## config.mk

```make
export PLATFORM = asap7
export DESIGN_NAME = alu_sequencer
export DESIGN_NICKNAME = d
export VERILOG_FILES = /design/src/rtl/alu_pkg.sv /design/src/rtl/alu_sequencer.sv
export SDC_FILE = /design/constraint.sdc
export NUM_CORES = 1
export LEC_CHECK = 0
export BUFFER_PORTS_ARGS = -buffer_cell BUFx3_ASAP7_75t_R
export CAP_MARGIN = 20
export CORE_MARGIN = 1
export CORE_UTILIZATION = 45
export CORNER = BC
export CTS_CLUSTER_DIAMETER = 20
export DETAILED_ROUTE_END_ITERATION = 10
export HOLD_SLACK_MARGIN = 8.0
export PLACE_DENSITY = 0.87
export SKIP_CTS_REPAIR_TIMING = 1
export SYNTH_ARGS = -nofsm -noshare
export SYNTH_HDL_FRONTEND = slang
export SYNTH_SLANG_ARGS = --single-unit
export TNS_END_PERCENT = 1
```

## constraint.sdc

```tcl
# times in ps, capacitances in fF
create_clock -name clk -period 140 [get_ports clk]
set_input_delay 28 -clock clk [delete_from_list [all_inputs] [get_ports clk]]
set_output_delay 28 -clock clk [all_outputs]
set_load 5 [all_outputs]
```

## src/rtl/alu_pkg.sv

```systemverilog
// Shared definitions for the ALU sequencer: FSM state encoding, status flag
// bit positions and the opcode values the companion ALU understands.
package alu_pkg;

    typedef enum logic [1:0] {
        ST_IDLE = 2'd0,
        ST_EXEC = 2'd1,
        ST_DONE = 2'd2
    } state_e;

    // Bit positions inside the {N,Z,C,V} status register.
    localparam int FLAG_N = 3;
    localparam int FLAG_Z = 2;
    localparam int FLAG_C = 1;
    localparam int FLAG_V = 0;

    // Opcodes are only interpreted by the ALU; the sequencer passes them through.
    localparam logic [4:0] OP_ADD = 5'd0;
    localparam logic [4:0] OP_SUB = 5'd1;
    localparam logic [4:0] OP_AND = 5'd2;
    localparam logic [4:0] OP_OR  = 5'd3;
    localparam logic [4:0] OP_XOR = 5'd4;

endpackage

```

## src/rtl/alu_sequencer.sv

```systemverilog
// Sequences one request at a time through an external combinational ALU,
// holding its inputs stable, capturing the result and maintaining {N,Z,C,V}.
module alu_sequencer
    import alu_pkg::*;
#(
    parameter int WIDTH = 16,
    parameter int OPW   = 5
) (
    input  logic             clk,
    input  logic             rst,
    // Handshakes: a transfer happens on a rising edge where valid && ready;
    // the source holds valid and its payload steady until that edge.
    input  logic             in_valid,
    output logic             in_ready,
    input  logic [WIDTH-1:0] in_a,
    input  logic [WIDTH-1:0] in_b,
    input  logic [OPW-1:0]   in_op,
    input  logic             in_use_carry,
    input  logic             in_set_flags,
    output logic [WIDTH-1:0] alu_a,
    output logic [WIDTH-1:0] alu_b,
    output logic [OPW-1:0]   alu_op,
    output logic             alu_cin,
    input  logic [WIDTH-1:0] alu_y,
    input  logic             alu_z,
    input  logic             alu_n,
    input  logic             alu_c,
    input  logic             alu_v,
    output logic             out_valid,
    input  logic             out_ready,
    output logic [WIDTH-1:0] out_y,
    output logic [3:0]       flags,
    output state_e           dbg_state_o
);

    state_e           state_q, state_d;
    logic [WIDTH-1:0] a_q, a_d;
    logic [WIDTH-1:0] b_q, b_d;
    logic [OPW-1:0]   op_q, op_d;
    logic             cin_q, cin_d;
    logic             set_flags_q, set_flags_d;
    logic [WIDTH-1:0] y_q, y_d;
    logic [3:0]       flags_q, flags_d;

    always_comb begin
        state_d     = state_q;
        a_d         = a_q;
        b_d         = b_q;
        op_d        = op_q;
        cin_d       = cin_q;
        set_flags_d = set_flags_q;
        y_d         = y_q;
        flags_d     = flags_q;
        case (state_q)
            ST_IDLE: begin
                if (in_valid) begin
                    a_d         = in_a;
                    b_d         = in_b;
                    op_d        = in_op;
                    set_flags_d = in_set_flags;
                    // Carry-in uses the flag value from before this accept.
                    cin_d       = in_use_carry & flags_q[FLAG_C];
                    state_d     = ST_EXEC;
                end
            end
            ST_EXEC: begin
                y_d = alu_y;
                if (set_flags_q) begin
                    flags_d = {alu_n, alu_z, alu_c, alu_v};
                end
                state_d = ST_DONE;
            end
            ST_DONE: begin
                if (out_ready) begin
                    state_d = ST_IDLE;
                end
            end
            default: state_d = ST_IDLE;
        endcase
    end

    always_ff @(posedge clk or posedge rst) begin
        if (rst) begin
            state_q     <= ST_IDLE;
            a_q         <= '0;
            b_q         <= '0;
            op_q        <= '0;
            cin_q       <= 1'b0;
            set_flags_q <= 1'b0;
            y_q         <= '0;
            flags_q     <= 4'b0000;
        end else begin
            state_q     <= state_d;
            a_q         <= a_d;
            b_q         <= b_d;
            op_q        <= op_d;
            cin_q       <= cin_d;
            set_flags_q <= set_flags_d;
            y_q         <= y_d;
            flags_q     <= flags_d;
        end
    end

    assign in_ready    = (state_q == ST_IDLE);
    assign out_valid   = (state_q == ST_DONE);
    assign alu_a       = a_q;
    assign alu_b       = b_q;
    assign alu_op      = op_q;
    assign alu_cin     = cin_q;
    assign out_y       = y_q;
    assign flags       = flags_q;
    assign dbg_state_o = state_q;

endmodule
```

# After elaboration in Yosys (flattened, before gate mapping)
# Index checks and enable logic that the tools add are counted.
# W data, S select, Z words.
# classes
eq_ne,4
muxes,3
n_reduce_logical,4
bitwise,1
# ops
cell,count
$pmux W2 S3,1
$reduce_and A2 Y1,3
$mux W2,2
$eq A2 B1 Y1 const B,1
$eq A2 B2 Y1 const B,1
$logic_not A2 Y1,1
$ne A2 B1 Y1 const B,1
$ne A2 B2 Y1 const B,1
$and A1 B1 Y1,1
# word_totals
ff_bits,61
out_inout_bits,62
inputBits,63

# Logic depth before layout (Yosys ltp)
# Gate-level depths: netlist of run 1.
# logic_depth
ltp_word,3
ltp_mapped,5
ltp_nobuf,4

# Worst setup path before layout of run 1
# Ideal clock, no wire load.
# synth_path
kind,reg-to-reg
start,"reg state_q[0], in the netlist dbg_state_o[0]"
end,"reg y_q[0], in the netlist out_y[0]"
path_slack_ps,-17.8
arrival_time_ps,143.1
t_required_ps,125.3
path_stages_with_launch,5
period_less_slack_ps,157.8
setup_ps,14.7
cell_sequence,DFFASRHQNx1 INVx2 AND2x2 BUFx3 OA21x2
# synth_via
elab_chain_len,1
# synth_lines
item,line,text
from (decl),alu_sequencer.sv:36,"state_e state_q, state_d;"
from (signal assigned),alu_sequencer.sv:93,state_q <= state_d;
$eq A2 B1 Y1,alu_sequencer.sv:54,case (state_q)
to (signal assigned),alu_sequencer.sv:99,y_q <= y_d;
to (decl),alu_sequencer.sv:42,"logic [WIDTH-1:0] y_q, y_d;"
# Every way passes these cells.
# A chain may end at the register's enable or synchronous reset.

# Worst setup path in the final report of run 1
# layout_path
start,"reg state_q[1], in the netlist dbg_state_o[1]"
end,out out_valid
# layout_via
elab_chain_len,1
# layout_lines
item,line,text
$eq A2 B2 Y1,alu_sequencer.sv:105,assign out_valid = (state_q == ST_DONE);
to (decl),alu_sequencer.sv:29,"output logic out_valid,"
# Every way passes these cells.

==> impl_results.md, run 1 <==
* Outcome: complete, but fails checks
* Failing checks: negative setup slack
* Fmax at ~5700 MHz
* Peak supply drop at between 15 and 20 mV
* M3 routed WL at 474 um
* Worst-path fanout max at 5
* Yosys cell types at 15
* Vias per inst at ~5.5
* Seq cells post-synth at 61
* Syn Inst Count at ~260
* Wl on M2 at 313 um
* CTS buffer count at 9
* Slew @ Worst Pin at around 70 ps
* DPL Wire Length at slightly below 700 um
* IO buf count at between 100 and 150
* Grt total ovfl at 0
* Share of post-route cells with drive strength above 1 at 0.612
* Worst Setup Start Kind: register
* Pleak at roughly 35 nW
* Vias at approximately 3300
* Starting Density at 0.458
* Fin crit share at 1.26
* Pre-CTS setup slack at -8.66 ps
* Unrepaired setup endpoints after global routing: yes
* Vias in the first global route at approximately 3100
* Clk buf depth at 2
* Die width at roughly 11 um
* Clock sink total at ~60
* Worst-Skew Late Latency at approximately 44 ps
* Most common cell after layout, fill and taps aside: BUFx3
* Global-route wire length before repair at 1.35 mm
* Critical path type: register to primary output
* CTS root buf: BUFx2
* Clk_skew at 3.23 ps
* Setup violators final at around 110
* Setup WS post-layout at -37.0 ps
* Die height at ~11 um
* GPL Wtd Cong at around 0.55
* Cell area after placement at roughly 55 um2
* Worst-path clk slew at around 25 ps
* Net count reported at finish at 587
* Cell Pwr Density at between 60000 and 70000 mW/mm2
* Std cell rows at 34
* Remaining antenna violation count at 0
* Final Hold Fails at 0
* Residual DRC at 0
* M4 WL post-DR at roughly 110 um
* # placed instances at roughly 510
* Largest net degree at the start of global routing at 21
* Max-Slew Margin vs Limit at 0.783
* 1st-iter DRT viols at between 60 and 70
* Total inserted antenna cells at 0
* Yosys warns at 1
* Part of the Yosys area used for sequential elements at 0.592
* Drt pass-1 iters at 3
* Area Overhead vs Synth at 58.9%
* Die area at between 100 and 150 um2
* Max-Cap Viols at 0
* DR WL/cell at between 1.5 and 2 um
* Ports at approximately 130
* Total track usage at 0.0844
* WL final at around 970 um
* Core Area at approximately 85 um2
* CTS tree: done
* Mapped Area at 39.1 um2
* Synth Area per Inst at ~0.15 um2
* Hold Crit Class: primary input to register
* Most frequent cells in the layout: BUFx3 (129), BUFx2 (68), DFFASRHQNx1 (61), TIEHIx1 (61), INVx1 (59)
* Fin area at 62.1 um2
* Pins Over Slew Limit at 0
* Worst setup EP type: primary output
* Arr. time, crit path at roughly 150 ps
* Post-Layout Cell Count at about 600
* Fill count at just over 400
* WP data required at 112 ps
* H-tree depth at 3
* Period minus WS final at roughly 180 ps
## layer usage
layer	vias to the layer above	GRT usage	share of wire
M4	84	0.0369	0.11
M3	245	0.162	0.49
M2	1712	0.167	0.32
M5	0	0.0533	0.075
M6	0	0	0
M1	1261	-	-
M7	-	0	0
## final timing paths
path                            depth (start not counted)  slack [ps]           start         to
worst max-delay path                                    4         -37  dbg_state_o[1]  out_valid
worst min-delay path                                    3           9        alu_y[6]   out_y[6]
worst max register to register                          5         -16  dbg_state_o[0]   alu_a[1]
worst min register to register                          2          48         alu_cin    alu_cin
max in group asynchronous                               5          68             rst  alu_op[4]
min in group asynchronous                               4          14             rst   out_y[9]
## Yosys cell counts
cell         count  area [um2]
AND2x2           3       0.262
INVx1           61        2.67
BUFx3            2       0.175
DFFASRHQNx1     61        23.1
AO21x1           2       0.175
TIEHIx1          1      0.0437
AND3x1           2       0.175
OR4x1            4       0.408
BUFx2            9       0.656
OR3x1           16        1.40
BUFx6f           2       0.292
OA21x2          58        5.92
INVx2            3       0.175
NAND3x2          1       0.292
OR2x2           38        3.32
## cells by family after synthesis
logic type	synth area share
DFF	0.592
and+or+nand+nor	0.150
AOI/OAI and AO/OA	0.156
other	0.00112
buffers and inverters	0.101
## final cells by class
cell class / instances / area [um2] / share of cell area
Sequential cell: 61 / 23.1 / 0.372
Timing Repair Buffer: 203 / 17.7 / 0.286
Multi-Input combinational cell: 124 / 12.1 / 0.194
Inverter: 64 / 2.90 / 0.0467
Tie cell: 61 / 2.67 / 0.0429
Tap cell: 68 / 1.98 / 0.0319
Clock buffer: 12 / 1.30 / 0.0209
Clock inverter: 4 / 0.335 / 0.00540
## report_power, final
| group | total (mW) | switching (mW) | internal (mW) |
|---|---|---|---|
| clock network | 0.482 | 0.252 | 0.230 |
| logic | 2.40 | 1.26 | 1.14 |
| registers | 1.27 | 0.108 | 1.16 |
| total | 4.15 | 1.62 | 2.54 |
## worst max-delay path, stage by stage, from the launching register on
cell and delay (ps):
DFFASRHQNx1 46, BUFx3 20, INVx4 9, AND2x4 15, BUFx6f 13
## metrics by stage
stage | util | TNS, ps | hold slack [ps] | total power, mW
after CTS | 0.663 | -1027 | -9.42 | 4.00
after global placement | 0.644 | -166 | 41.7 | 3.50
after global routing | 0.729 | -1536 | 8.43 | 4.28
after detailed placement | 0.644 | -292 | 41.7 | 3.53
after floorplan | - | -555 | 34.8 | 2.84
final | 0.729 | -884 | 9.05 | 4.15
## flip-flops by register name, summed over array words and instances (netlist names)
signal	flops
set_flags_q	1
alu_a	16
dbg_state_o	2
alu_cin	1
flags	4
out_y	16
alu_op	5
alu_b	16
Note: power is estimated with default switching activity, not from simulation.
==> inputs of run 2 (changes only) <==
CORE_UTILIZATION = 53   (was 45)
PLACE_DENSITY = 0.95   (was 0.87)
clock period = 210 ps   (was 140 ps; I/O delays follow)
==> run 2 against run 1 <==
Against the previous run: the run now ends clean; via count down 8.8%; non-clock buffer count down 66; global-route usage grew 1.4 points; final area down 9.6%; routed wire length down 9.7%; sequential cell count unchanged; worst hold slack improved by 5.1 ps; clock-buffer cell count up 2; largest cell class unchanged; largest power group unchanged.
==> impl_results.md, run 2 (same netlist as run 1, synthesis figures left out) <==
* Vias in the first global route at 3023 (-1.0%)
* Max-Slew Margin vs Limit at 0.781 (-0.00179)
* Most frequent cells in the layout: BUFx3 (132), DFFASRHQNx1 (61), TIEHIx1 (61)
* Peak supply drop at 10.0 mV (-36%)
* Vias per inst at 5.76 (+4.2%)
* Cell mode on critical path: BUFx3
* Worst flop-to-flop path endpoint: alu_b[4]
* WP buf/inv at 2 (-1)
* Ports at 125 (unchanged)
* Core Area at 71.4 um2 (-16%)
* Residual DRC at 0 (unchanged)
* Hold depth at 3 (unchanged)
* Critical path's largest stage delay at 63 ps (+17 ps)
* IO buf count at 124 (unchanged)
* # placed instances at 502 (-2.3%)
* Global-route wire length before repair at 1.39 mm (+3.0%)
* Pins Over Slew Limit at 0 (unchanged)
* DPL Wire Length at 673 um (-2.3%)
* Hold Path End: dbg_state_o[1]
* Die height at 10.6 um (-6.5%)
* Period minus WS final at approximately 200 ps
* M3 routed WL at 428 um (-9.7%)
* Cell Pwr Density at 47500 mW/mm2 (-29%)
* Die width at 10.6 um (-6.5%)
* Hold_sp: out_ready
* R2r startpoint: dbg_state_o[1]
* Slew @ Worst Pin at 70.1 ps (+0.572 ps)
* Clk buf depth at 2 (unchanged)
* Fmax at 4970 MHz
* Remaining antenna violation count at 0 (unchanged)
* Critical path type: register to primary output
* Most common cell after layout, fill and taps aside: BUFx3
* Total track usage at 0.0981 (+0.0138)
* Starting Density at 0.547 (+0.0889)
* Unrepaired setup endpoints after global routing: no
* WP data required at 168 ps (+56 ps)
* Seq. cell area at 23.1 um2 (unchanged)
* Area Overhead vs Synth at 43.6%
* Int Pwr at 1.63 mW (-36%)
* H-tree depth at 3 (unchanged)
* CTS buffer count at 9 (unchanged)
* Total inserted antenna cells at 0 (unchanged)
* Critical path cell sequence: BUFx3, AND2x2, BUFx3
* Clock sink total at 61 (unchanged)
* Final Hold Fails at 0 (unchanged)
* Combinational power share at 0.563 (-0.016)
* Clk_skew at 3.33 ps (+0.107 ps)
* Clock power share at 0.118 (+0.002)
* Vias at 3013 (-8.8%)
* 1st-iter DRT viols at 36 (-41%)
* Cell family with most CP delay: flip-flops
* Setup crit start: dbg_state_o[1]
* M4 WL post-DR at 103 um (-2.8%)
* Switching share of power at 0.387 (-0.00233)
* WL final at 872 um (-9.7%)
* Largest net degree at the start of global routing at 43 (+100%)
* Worst Setup Start Kind: register
* CTS root buf: BUFx2
* Psw at 1.03 mW (-36%)
* Std cell rows at 31 (-8.8%)
* Crit path depth at 3 (-1)
* Arr. time, crit path at 159 ps (+10 ps)
* DR WL/cell at 1.67 um (+3.0%)
* GPL Wtd Cong at 0.542 (-0.82%)
* Setup violators final at 0 (-100%)
* Outcome: completed
* Fin crit share at 0.957
* Pleak at 30.2 nW (-13%)
* Share of post-route cells with drive strength above 1 at 0.553 (-0.0593)
* Worst-path fanout max at 4 (-1)
* Worst setup EP type: primary output
* Worst-path clk slew at 20 ps (-4 ps)
* Wl on M2 at 269 um (-14%)
* Net count reported at finish at 521 (-11%)
* Grt total ovfl at 0 (unchanged)
* Sequential group share of total power at 0.319 (+0.014)
* Die area at 112 um2 (-13%)
* R2R Setup Slk at 31 ps (+47 ps)
* CTS tree: done
* Hold WS at 14.2 ps (+5.11 ps)
* CP max stage cell: DFFASRHQNx1
* Drt pass-1 iters at 3 (unchanged)
* Hold Crit Class: primary input to register
* Max-Cap Viols at 0 (unchanged)
* Multi-input gate area at 12.0 um2 (-0.97%)
* Fill count at 341 (-18%)
* Worst-Skew Late Latency at 42 ps (-2 ps)
* Post-Layout Cell Count at 523 (-12%)
* Reg2Reg Depth at 4 (-1)
## run 2: changes by cell type in the layout (fill, tap and decap cells not counted)
cell | previous run | this run
BUFx8 | 1 | 2
AND2x2 | 1 | 3
BUFx3 | 129 | 132
AND2x4 | 2 | 0
BUFx2 | 68 | 11
INVx4 | 4 | 0
INVx1 | 59 | 60
INVx2 | 4 | 3
BUFx6f | 14 | 3
## run 2: metrics by stage
step	power [mW]	setup TNS [ps]	setup WS (ps)	utilization	cell area, um2
2_1_floorplan	1.89	0	52.2	-	41.7
3_3_place_gp	2.30	0	42.6	0.755	53.9
3_5_place_dp	2.32	0	38.2	0.755	53.9
4_1_cts	2.63	-4.67	-4.10	0.776	55.4
5_1_grt	2.74	0	2.80	0.786	56.1
6_report	2.66	0	8.98	0.786	56.1
## run 2: area by class of cell
cell class                 instances  area share
timing repair buffer             137       0.217
sequential                        61       0.412
clock buffer                      14      0.0275
inverter                          64      0.0512
multi-input combinational        124       0.213
tap                               62      0.0322
tie                               61      0.0475
## run 2: power groups by stage
stage | logic (mW) | registers [mW] | clock network [mW]
after floorplan | 1.03 | 0.863 | 0
after global placement | 1.44 | 0.863 | 0
after detailed placement | 1.46 | 0.869 | 0
after CTS | 1.46 | 0.854 | 0.316
after global routing | 1.55 | 0.861 | 0.331
final | 1.50 | 0.851 | 0.314
## run 2: worst register-to-register path, stage delays in order (launching register included)
cell	delay (ps)
DFFASRHQNx1	63
NAND3x2	18
BUFx3	37
OR2x2	33
OA21x2	16
## run 2: worst max path at each step
stage           endpoint  slack (ps)
6_report        in_ready           9
5_1_grt         in_ready           3
4_1_cts        out_valid          -4
3_5_place_dp    alu_b[6]          38
3_3_place_gp   alu_a[14]          43
2_1_floorplan   out_y[0]          52
## run 2: per-layer routing
metal  vias to the layer above  global-route usage  part of all wire
M5                           0              0.0521             0.081
M4                          75              0.0359              0.12
M6                           0                   0                 0
M2                        1558               0.188              0.31
M3                         253               0.206              0.49
M7                           -                   0                 0
M1                        1127                   -                 -
==> inputs of run 3 (changes only) <==
RECOVER_POWER = 100   (was unset)
==> run 3 against run 2 <==
Against the previous run: sequential share of layout area rose by 0.85 points; worst hold slack about the same; non-clock buffer count stayed put; final area decreased by 2.0%; combinational power fell by 7%; routed wire length up 0.11%; maximum frequency barely moved; clock power hardly changed; cell count did not move; sequential cell count did not move; worst setup slack got worse by 0.13 ps; utilization is 1.6 points lower.
==> impl_results.md, run 3 (same netlist as run 1, synthesis figures left out) <==
* Remaining antenna violation count at 0 (unchanged)
* PnR Total Power at 2.56 mW (-3.8%)
* Critical path's largest stage delay at 63 ps (about the same)
* Most frequent cells in the layout: BUFx2 (78), BUFx3 (67), INVx1 (63)
* Setup violators final at 0 (unchanged)
* Total inserted antenna cells at 0 (unchanged)
* Largest net degree at the start of global routing at 43 (unchanged)
* Post-Layout Cell Count at 523 (unchanged)
* Cell Pwr Density at 46600 mW/mm2 (-1.8%)
* # placed instances at 502 (unchanged)
* Outcome: completed
* WL final at 873 um (+0.11%)
* Fin crit share at 0.958 (about the same)
* Max layer used: M5
* Max-Cap Viols at 0 (unchanged)
* Final Hold Fails at 0 (unchanged)
* Worst-path fanout max at 4 (unchanged)
* WP data required at 168 ps (about the same)
* Worst setup EP type: primary output
* Fin area at 55.0 um2 (-2.0%)
* Die area at 112 um2 (unchanged)
* Fmax at 4970 MHz (about the same)
* Clock sink total at 61 (unchanged)
* DR WL/cell at 1.67 um (+0.11%)
* Fill count at 390 (+14%)
* Area Overhead vs Synth at 40.7%
* Global-route wire length before repair at 1.39 mm (unchanged)
* CP max stage cell: DFFASRHQNx1
* Arr. time, crit path at 159 ps (about the same)
* GPL Wtd Cong at 0.542 (unchanged)
* Fin util at 0.770 (-0.0159)
* Clk_skew at 3.25 ps (-0.0818 ps)
* Die width at 10.6 um (unchanged)
* Hold WS at 14.1 ps (-0.0215 ps)
* M4 WL post-DR at 102 um (-0.97%)
* Core Area at 71.4 um2 (unchanged)
* Die height at 10.6 um (unchanged)
* Std cell rows at 31 (unchanged)
* H-tree depth at 3 (unchanged)
* Total track usage at 0.0981 (unchanged)
* 1st-iter DRT viols at 51 (+42%)
* CTS buffer count at 9 (unchanged)
* Starting Density at 0.547 (unchanged)
* Clk buf depth at 2 (unchanged)
* M3 routed WL at 427 um (-0.23%)
* Wl on M2 at 271 um (+0.74%)
* Critical path type: register to primary output
* Worst-Skew Late Latency at 42 ps (about the same)
* Share of post-route cells with drive strength above 1 at 0.547 (-0.00651)
* Vias in the first global route at 3023 (unchanged)
* CTS root buf: BUFx2
* Worst-path clk slew at 20 ps (about the same)
* Period minus WS final at 201 ps (+0.128 ps)
* Vias at 3010 (-0.10%)
* Net count reported at finish at 521 (unchanged)
* Unrepaired setup endpoints after global routing: no
* Pins Over Slew Limit at 0 (unchanged)
* Critical path cell sequence: BUFx3, AND2x2, BUFx3
* Max-Slew Margin vs Limit at 0.516 (-0.265)
* Ports at 125 (unchanged)
* Peak supply drop at 9.58 mV (-4.4%)
* Most common cell after layout, fill and taps aside: BUFx2
* Grt total ovfl at 0 (unchanged)
* Cell mode on critical path: BUFx3
* Slew @ Worst Pin at 155 ps (+84.9 ps)
* Pleak at 28.3 nW (-6.2%)
* Vias per inst at 5.76 (about the same)
* CTS tree: done
* DPL Wire Length at 673 um (unchanged)
* Worst Setup Start Kind: register
* Cell area after placement at 53.9 um2 (unchanged)
* Residual DRC at 0 (unchanged)
* Hold Crit Class: primary input to register
* IO buf count at 124 (unchanged)
* Drt pass-1 iters at 3 (unchanged)
run 3: final cells by class:
class	count	area, um2	area share
flip-flops and latches	61	23.1	0.420
multi-input cells	124	12.0	0.217
repair buffers	137	11.1	0.201
inverters	64	2.83	0.0514
tie cells	61	2.67	0.0485
well taps	62	1.81	0.0329
clock buffers	14	1.55	0.0281
run 3: where the power goes:
group | switching, mW | internal [mW]
clock | 0.145 | 0.169
sequential | 0.0764 | 0.775
combinational | 0.798 | 0.600
total | 1.02 | 1.54
run 3: metal layers:
| metal | up-vias | track usage |
|---|---|---|
| M1 | 1127 | - |
| M2 | 1561 | 0.188 |
| M3 | 247 | 0.206 |
| M4 | 75 | 0.0359 |
| M5 | 0 | 0.0521 |
| M6 | 0 | 0 |
| M7 | - | 0 |
run 3: final timing paths:
check                               start        endpoint  slack, ps  depth (start not counted)
setup / recovery           dbg_state_o[1]        in_ready          9                          3
hold / removal                  out_ready  dbg_state_o[1]         14                          3
setup reg to reg           dbg_state_o[0]        alu_a[0]         11                          5
hold reg to reg                   alu_cin         alu_cin         49                          2
max in group asynchronous             rst        flags[2]         62                          4
min in group asynchronous             rst        alu_b[7]         35                          3
run 3: per-stage QoR:
step | TNS, ps | setup WS, ps
2_1_floorplan | 0 | 52.2
3_3_place_gp | 0 | 42.6
3_5_place_dp | 0 | 38.2
4_1_cts | -4.67 | -4.10
5_1_grt | 0 | 2.81
6_report | 0 | 8.85
run 3: critical path: cells and delay by family, from the launching register on:
family / cells / cell delay, ps
flops: 1 / 63
simple gates: 1 / 15
buf+inv: 2 / 39
